`src/rtl/adc2s_pkg.sv`:
```
`default_nettype none
// ============================================================================
//  Module      : adc2s_pkg
//  Description : Shared types and helpers for the two-stage ADC conversion
//                sequencer (FSM state encoding, default code widths, phase
//                counter width helper).
//  Revision    : 1.0 - initial release
// ============================================================================
package adc2s_pkg;

    // Default stage code widths
    localparam int c_MSB_W = 3;
    localparam int c_LSB_W = 3;

    // Conversion FSM states, explicitly encoded
    typedef enum logic [2:0] {
        IDLE   = 3'd0,
        SAMPLE = 3'd1,
        CONV1  = 3'd2,
        SETTLE = 3'd3,
        CONV2  = 3'd4
    } state_e;

    // Bits needed to hold the longest phase length (loads are T-1, so this
    // leaves a spare code; at least one bit)
    function automatic int cnt_width(input int a, input int b,
                                     input int c, input int d);
        int m;
        int w;
        m = a;
        if (b > m) m = b;
        if (c > m) m = c;
        if (d > m) m = d;
        w = 1;
        for (int i = 1; i < 31; i++) begin
            if ((1 << i) <= m) w = i + 1;
        end
        return w;
    endfunction

endpackage
`default_nettype wire

```
`src/rtl/adc2s_phase_timer.sv`:
```
`default_nettype none
// ============================================================================
//  Module      : adc2s_phase_timer
//  Description : Loadable down-counter that times one conversion phase.
//                done_o is high while the count is zero; the count holds at
//                zero until the next load.
//  Revision    : 1.0 - initial release
// ============================================================================
module adc2s_phase_timer #(
    parameter int CNT_W = 2
) (
    input  logic             clk_i,
    input  logic             reset_ni,
    input  logic             load_i,
    input  logic [CNT_W-1:0] value_i,
    output logic [CNT_W-1:0] count_o,
    output logic             done_o
);

    localparam logic [CNT_W-1:0] c_ONE = CNT_W'(1);

    logic [CNT_W-1:0] r_count;

    // Load on phase entry, otherwise count down to zero and hold
    always_ff @(posedge clk_i or negedge reset_ni) begin
        if (!reset_ni) begin
            r_count <= '0;
        end else if (load_i) begin
            r_count <= value_i;
        end else if (r_count != '0) begin
            r_count <= r_count - c_ONE;
        end
    end

    assign count_o = r_count;
    assign done_o  = (r_count == '0);

endmodule
`default_nettype wire

```
`src/rtl/adc2s_conv_seq.sv`:
```
`default_nettype none
// ============================================================================
//  Module      : adc2s_conv_seq
//  Description : Conversion sequencer for a two-stage subranging ADC front
//                end. Generates track/hold, stage-1 latch, residue-DAC load
//                and stage-2 latch strobes, aligns the {MSB, LSB} result and
//                presents it on a valid/ready output with sticky overrun.
//                Optional build macro ADC2S_OVR_CNT_EN adds ovr_cnt_o, a
//                saturating 8-bit overrun event counter.
//  Revision    : 1.0 - initial release
// ============================================================================
module adc2s_conv_seq
    import adc2s_pkg::*;
#(
    parameter int MSB_W    = c_MSB_W,
    parameter int LSB_W    = c_LSB_W,
    parameter int T_SAMPLE = 2,
    parameter int T_CONV1  = 1,
    parameter int T_SETTLE = 2,
    parameter int T_CONV2  = 1
) (
    input  logic                   clk_i,
    input  logic                   reset_ni,
    input  logic                   start_i,
    input  logic                   cont_i,
    input  logic [MSB_W-1:0]       msb_i,
    input  logic [LSB_W-1:0]       lsb_i,
    input  logic                   ready_i,
    input  logic                   clr_ovr_i,
    output logic                   sample_o,
    output logic                   latch1_o,
    output logic                   dac_load_o,
    output logic [MSB_W-1:0]       dac_code_o,
    output logic                   latch2_o,
    output logic [MSB_W+LSB_W-1:0] dout_o,
    output logic                   valid_o,
    output logic                   busy_o,
`ifdef ADC2S_OVR_CNT_EN
    output logic [7:0]             ovr_cnt_o,
`endif
    output logic                   overrun_o
);

    localparam int c_CW = cnt_width(T_SAMPLE, T_CONV1, T_SETTLE, T_CONV2);

    // Timer load values: a phase of T cycles counts T-1 .. 0
    localparam logic [c_CW-1:0] c_LD_SAMPLE = c_CW'(T_SAMPLE - 1);
    localparam logic [c_CW-1:0] c_LD_CONV1  = c_CW'(T_CONV1 - 1);
    localparam logic [c_CW-1:0] c_LD_SETTLE = c_CW'(T_SETTLE - 1);
    localparam logic [c_CW-1:0] c_LD_CONV2  = c_CW'(T_CONV2 - 1);
    localparam logic [c_CW-1:0] c_CNT_ONE   = c_CW'(1);

    state_e                   r_state;
    logic                     r_sample;
    logic                     r_busy;
    logic                     r_latch1;
    logic                     r_dac_load;
    logic                     r_latch2;
    logic [MSB_W-1:0]         r_msb;
    logic [MSB_W+LSB_W-1:0]   r_dout;
    logic                     r_valid;
    logic                     r_overrun;

    state_e                   w_state_nxt;
    logic                     w_load;
    logic [c_CW-1:0]          w_load_val;
    logic [c_CW-1:0]          w_count;
    logic                     w_done;
    logic                     w_last_nxt;
    logic                     w_cap_msb;
    logic                     w_cap_res;
    logic                     w_ovr_set;

    adc2s_phase_timer #(
        .CNT_W (c_CW)
    ) u_phase_timer (
        .clk_i    (clk_i),
        .reset_ni (reset_ni),
        .load_i   (w_load),
        .value_i  (w_load_val),
        .count_o  (w_count),
        .done_o   (w_done)
    );

    // Next-state, timer load and capture decode
    always_comb begin
        w_state_nxt = r_state;
        w_load      = 1'b0;
        w_load_val  = '0;
        w_cap_msb   = 1'b0;
        w_cap_res   = 1'b0;
        case (r_state)
            IDLE: begin
                if (start_i || cont_i) begin
                    w_state_nxt = SAMPLE;
                    w_load      = 1'b1;
                    w_load_val  = c_LD_SAMPLE;
                end
            end
            SAMPLE: begin
                if (w_done) begin
                    w_state_nxt = CONV1;
                    w_load      = 1'b1;
                    w_load_val  = c_LD_CONV1;
                end
            end
            CONV1: begin
                if (w_done) begin
                    w_cap_msb   = 1'b1;
                    w_state_nxt = SETTLE;
                    w_load      = 1'b1;
                    w_load_val  = c_LD_SETTLE;
                end
            end
            SETTLE: begin
                if (w_done) begin
                    w_state_nxt = CONV2;
                    w_load      = 1'b1;
                    w_load_val  = c_LD_CONV2;
                end
            end
            CONV2: begin
                if (w_done) begin
                    w_cap_res = 1'b1;
                    if (cont_i) begin
                        w_state_nxt = SAMPLE;
                        w_load      = 1'b1;
                        w_load_val  = c_LD_SAMPLE;
                    end else begin
                        w_state_nxt = IDLE;
                    end
                end
            end
            default: begin
                w_state_nxt = IDLE;
            end
        endcase
    end

    // Next cycle is the final cycle of its phase; strobes are registered so
    // they must be decided one cycle ahead from the upcoming count
    assign w_last_nxt = w_load ? (w_load_val == '0) : (w_count == c_CNT_ONE);

    // Sequencer FSM with registered strobe outputs and MSB capture
    always_ff @(posedge clk_i or negedge reset_ni) begin
        if (!reset_ni) begin
            r_state    <= IDLE;
            r_sample   <= 1'b1;
            r_busy     <= 1'b0;
            r_latch1   <= 1'b0;
            r_dac_load <= 1'b0;
            r_latch2   <= 1'b0;
            r_msb      <= '0;
        end else begin
            r_state    <= w_state_nxt;
            r_sample   <= (w_state_nxt == IDLE) || (w_state_nxt == SAMPLE);
            r_busy     <= (w_state_nxt != IDLE);
            r_latch1   <= (w_state_nxt == CONV1) && w_last_nxt;
            r_dac_load <= (w_state_nxt == SETTLE) && w_load;
            r_latch2   <= (w_state_nxt == CONV2) && w_last_nxt;
            if (w_cap_msb) begin
                r_msb <= msb_i;
            end
        end
    end

    // A fresh result overwriting an unconsumed one is an overrun
    assign w_ovr_set = w_cap_res && r_valid && !ready_i;

    // Result register, valid/ready handshake and sticky overrun flag
    always_ff @(posedge clk_i or negedge reset_ni) begin
        if (!reset_ni) begin
            r_dout    <= '0;
            r_valid   <= 1'b0;
            r_overrun <= 1'b0;
        end else begin
            if (w_cap_res) begin
                r_dout  <= {r_msb, lsb_i};
                r_valid <= 1'b1;
            end else if (r_valid && ready_i) begin
                r_valid <= 1'b0;
            end
            if (w_ovr_set) begin
                r_overrun <= 1'b1;
            end else if (clr_ovr_i) begin
                r_overrun <= 1'b0;
            end
        end
    end

`ifdef ADC2S_OVR_CNT_EN
    logic [7:0] r_ovr_cnt;

    // Saturating overrun event counter; an event in the clear cycle counts 1
    always_ff @(posedge clk_i or negedge reset_ni) begin
        if (!reset_ni) begin
            r_ovr_cnt <= 8'd0;
        end else if (w_ovr_set) begin
            if (clr_ovr_i) begin
                r_ovr_cnt <= 8'd1;
            end else if (r_ovr_cnt != 8'hFF) begin
                r_ovr_cnt <= r_ovr_cnt + 8'd1;
            end
        end else if (clr_ovr_i) begin
            r_ovr_cnt <= 8'd0;
        end
    end

    assign ovr_cnt_o = r_ovr_cnt;
`endif

    assign sample_o   = r_sample;
    assign busy_o     = r_busy;
    assign latch1_o   = r_latch1;
    assign dac_load_o = r_dac_load;
    assign latch2_o   = r_latch2;
    assign dac_code_o = r_msb;
    assign dout_o     = r_dout;
    assign valid_o    = r_valid;
    assign overrun_o  = r_overrun;

endmodule
`default_nettype wire
```
`config.mk`:
```
export PLATFORM = asap7
export DESIGN_NAME = adc2s_conv_seq
export DESIGN_NICKNAME = d
export VERILOG_FILES = /design/src/rtl/adc2s_pkg.sv /design/src/rtl/adc2s_phase_timer.sv /design/src/rtl/adc2s_conv_seq.sv
export SDC_FILE = /design/constraint.sdc
export NUM_CORES = 1
export LEC_CHECK = 0
export BUFFER_PORTS_ARGS = -buffer_cell BUFx4_ASAP7_75t_R
export CAP_MARGIN = 10
export CORE_ASPECT_RATIO = 0.6
export CORE_MARGIN = 1.2
export CORE_UTILIZATION = 33
export CORNER = BC
export CTS_CLUSTER_DIAMETER = 40
export DETAILED_ROUTE_END_ITERATION = 8
export PLACE_DENSITY = 0.58
export SLEW_MARGIN = 0
export SYNTH_ARGS = -nofsm -noshare
export SYNTH_HDL_FRONTEND = slang
export SYNTH_SLANG_ARGS = --single-unit
```
`constraint.sdc`:
```
# times in ps, capacitances in fF
create_clock -name clk_i -period 160 [get_ports clk_i]
set_clock_uncertainty 5 [all_clocks]
set_input_delay 8 -clock clk_i [delete_from_list [all_inputs] [get_ports clk_i]]
set_output_delay 8 -clock clk_i [all_outputs]
set_load 1 [all_outputs]
```
==> impl_results.md <==
* CTS clk-pin slew, worst paths at 25 ps
* Post-synthesis compound-gate area fraction at 0.115
* Top cells by area, synth: DFFASRHQNx1 (54%), INVx1 (6.5%), OA21x2 (6.2%), AND3x1 (4.7%), OR4x1 (4.1%)
* Maxcap violations at 0
* GRT overflow at 0
* Measured slew at the worst slew-check pin at 71.7 ps
* Initial Utilization at 0.354
* DRT iter0 DRCs at 16
* Hold_buf cts at 9
* # clock sinks at 21
* Final nets at between 150 and 200
* Post-synthesis xor/xnor area fraction at 0
* Share of total power in combinational logic at 0.569
* I/O Buffers at 27
* First-pass GRT wire length at 484 um
* Die ar. at 83.7 um2
* Worst setup SP type: flip-flop
* Worst-path maximum fanout at 7
* Tmin final at between 150 and 200 ps
* Buffer count from post-CTS setup fixing at 0
* WL final at 288 um
* Routed vias/inst at around 5.6
* Die W at 11.0 um
* Number of global-route vias before repair at roughly 1100
* Final Non-Filler Cells at 200
* Place WS at 9.26 ps
* M3 wire len at 115 um
* VDD IR max at 11000 uV
* Worst Path Arrival at 173 ps
* Drt wl/cell at 1.44 um
* Synthesized area at 14.8 um2
* Int Pwr at 0.681 mW
* Hold Path Class: in -> async
* CTS-repair resized insts at 0
* Vias at 1113
* Switching Share at 0.351
* Max Freq at between 6000 and 7000 MHz
* Hold Fails Final Rpt at 0
* DP Cell Count at 187
* Layout cell share with drive strength beyond 1 at 0.433
* Largest family of logic cells by synthesized area: simple AND/OR/NAND/NOR gates
* I/O pins at 28
* Worst slew margin at 0.776
* First-pass DRT Iterations at 2
* Ant. Diodes at 0
* Ys Warns at 1
* Fin crit share at 0.969
* Post-Place Cell Area at between 15 and 20 um2
* Register bit total from synthesis at 21
* Clock Power Share at 0.089
* Cell variety after synth at 24
* Static Leak at 10.3 nW
* Rows at 18
* Chip height at between 7 and 8 um
* Finished Cell Area at 20.5 um2
* DR WL M4 at 34 um
* RePlAce Congestion at 0.543
* RSZ-0062 raised after global routing: false
* Cells after synthesis at between 100 and 150
* Layout area overhead at 38.8%
* Syn avg cell area at 0.146 um2
* Fin util at 0.491
* Critical path required time at ~180 ps
* Fin. max-slew vios at 0
* FF-to-FF setup slack at 5 ps
* Worst Setup End Kind: flip-flop
* ANT nets after route at 0
* Total Routing Usage GR at 0.0442
* Yosys top cell by area: DFFASRHQNx1
* Reg power frac at 0.342
* TritonCTS clock tree: done
* Core footprint at 41.7 um2
* Worst-skew pair later-pin latency at 35 ps
* Clk root buf: BUFx2
* Hpwl dp at between 200 and 250 um
* Setup TNS at 0 ps
* WS Path Type: reg -> reg
* Max Buffers Root-to-Sink at 2
* Post-synthesis simple-gate area fraction at 0.231
* Num CTS Buffers at 3
* Worst reg2reg path depth at 3
* Adder-Cell Fraction of Synth Area at 0
* Commonest non-fill, non-tap cells in the layout: BUFx4 (27), INVx1 (22), DFFASRHQNx1 (21), TIEHIx1 (21), BUFx2 (13)
* Setup ws final at around 5 ps
* Power Density at between 50000 and 60000 mW/mm2
* Net Sw Power at about 0.37 mW
* Commonest non-fill, non-tap cell in the layout: BUFx4
* Share of the synthesized area in the top cell type at 0.539
* Number of remaining DRC errors at 0
* H-tree Lvls at 1
* Reg-to-reg startpoint: u_phase_timer.count_o[0]
* Run status: finished, final reports clean
* Pin count of the biggest net entering global routing at 22
* Sequential element share of the synthesized area at 0.539
* Worst R2R End: dac_code_o[0]
* WL M2 at 125 um
* Endpoints failing setup at 0
[power groups by stage]
stage                     Sequential, mW  Clock, mW  Combinational [mW]
after global routing               0.364      0.101               0.627
final                              0.358     0.0938               0.597
after floorplan                    0.347          0               0.428
after CTS                          0.359     0.0949               0.599
after global placement             0.366          0               0.590
after detailed placement           0.365          0               0.593
[synthesized netlist by cell type, drive strengths merged]
cell type   n
AO21        5
DFFASRHQN  21
AOI21       1
TIEHI       1
OA211       1
OR4         7
BUF         6
AND3        8
AO32        1
OR3         4
NAND2       3
AND2        3
NOR3        1
INV        22
AND4        6
OR2         1
OA21        9
NOR2        1
[worst max-delay path by stage]
| stage | startpoint | endpoint |
|---|---|---|
| global placement | u_phase_timer.count_o[0] | dac_code_o[2] |
| global route | u_phase_timer.count_o[0] | dac_code_o[0] |
| detailed placement | u_phase_timer.count_o[0] | dac_code_o[0] |
| CTS | u_phase_timer.count_o[0] | dac_code_o[0] |
| finish | u_phase_timer.count_o[0] | dac_code_o[0] |
| floorplan | u_phase_timer.count_o[0] | dac_code_o[0] |
[logic make-up after synthesis]
logic type      after synthesis
compound gates               17
buf+inv                      28
flops                        21
other cells                   1
simple gates                 34
[flip-flops by register name, indices dropped and copies added (netlist names)]
name                   count
overrun_o                  1
dac_code_o                 3
r_state                    3
latch2_o                   1
latch1_o                   1
u_phase_timer.count_o      2
dac_load_o                 1
busy_o                     1
valid_o                    1
dout_o                     6
sample_o                   1
[worst max-delay path, cell delays in order (launching register included)]
cell,delay (ps)
DFFASRHQNx1,59
AND2x4,24
AND4x2,36
OA21x2,19
[through the flow]
step | hold slack, ps | power [mW]
detailed placement | 11.5 | 0.957
floorplan | -22.8 | 0.775
CTS | 1.52 | 1.05
global route | 0.624 | 1.09
finish | 0.542 | 1.05
global placement | 11.9 | 0.956
[cell type report]
| class | instances | area [um2] |
|---|---|---|
| multi-input combinational | 51 | 5.12 |
| fill | 212 | 21.2 |
| tap | 36 | 1.05 |
| timing repair buffer | 45 | 4.20 |
| clock buffer | 4 | 0.292 |
| sequential | 21 | 7.96 |
| tie | 21 | 0.919 |
| inverter | 22 | 0.962 |
[layer usage]
metal	up-vias	GRT usage	share of wire
M7	-	0	0
M6	0	0	0
M5	0	0.0131	0.045
M4	14	0.0285	0.12
M3	65	0.0720	0.40
M2	597	0.105	0.43
M1	437	-	-
(Power assumes the default switching activity.)
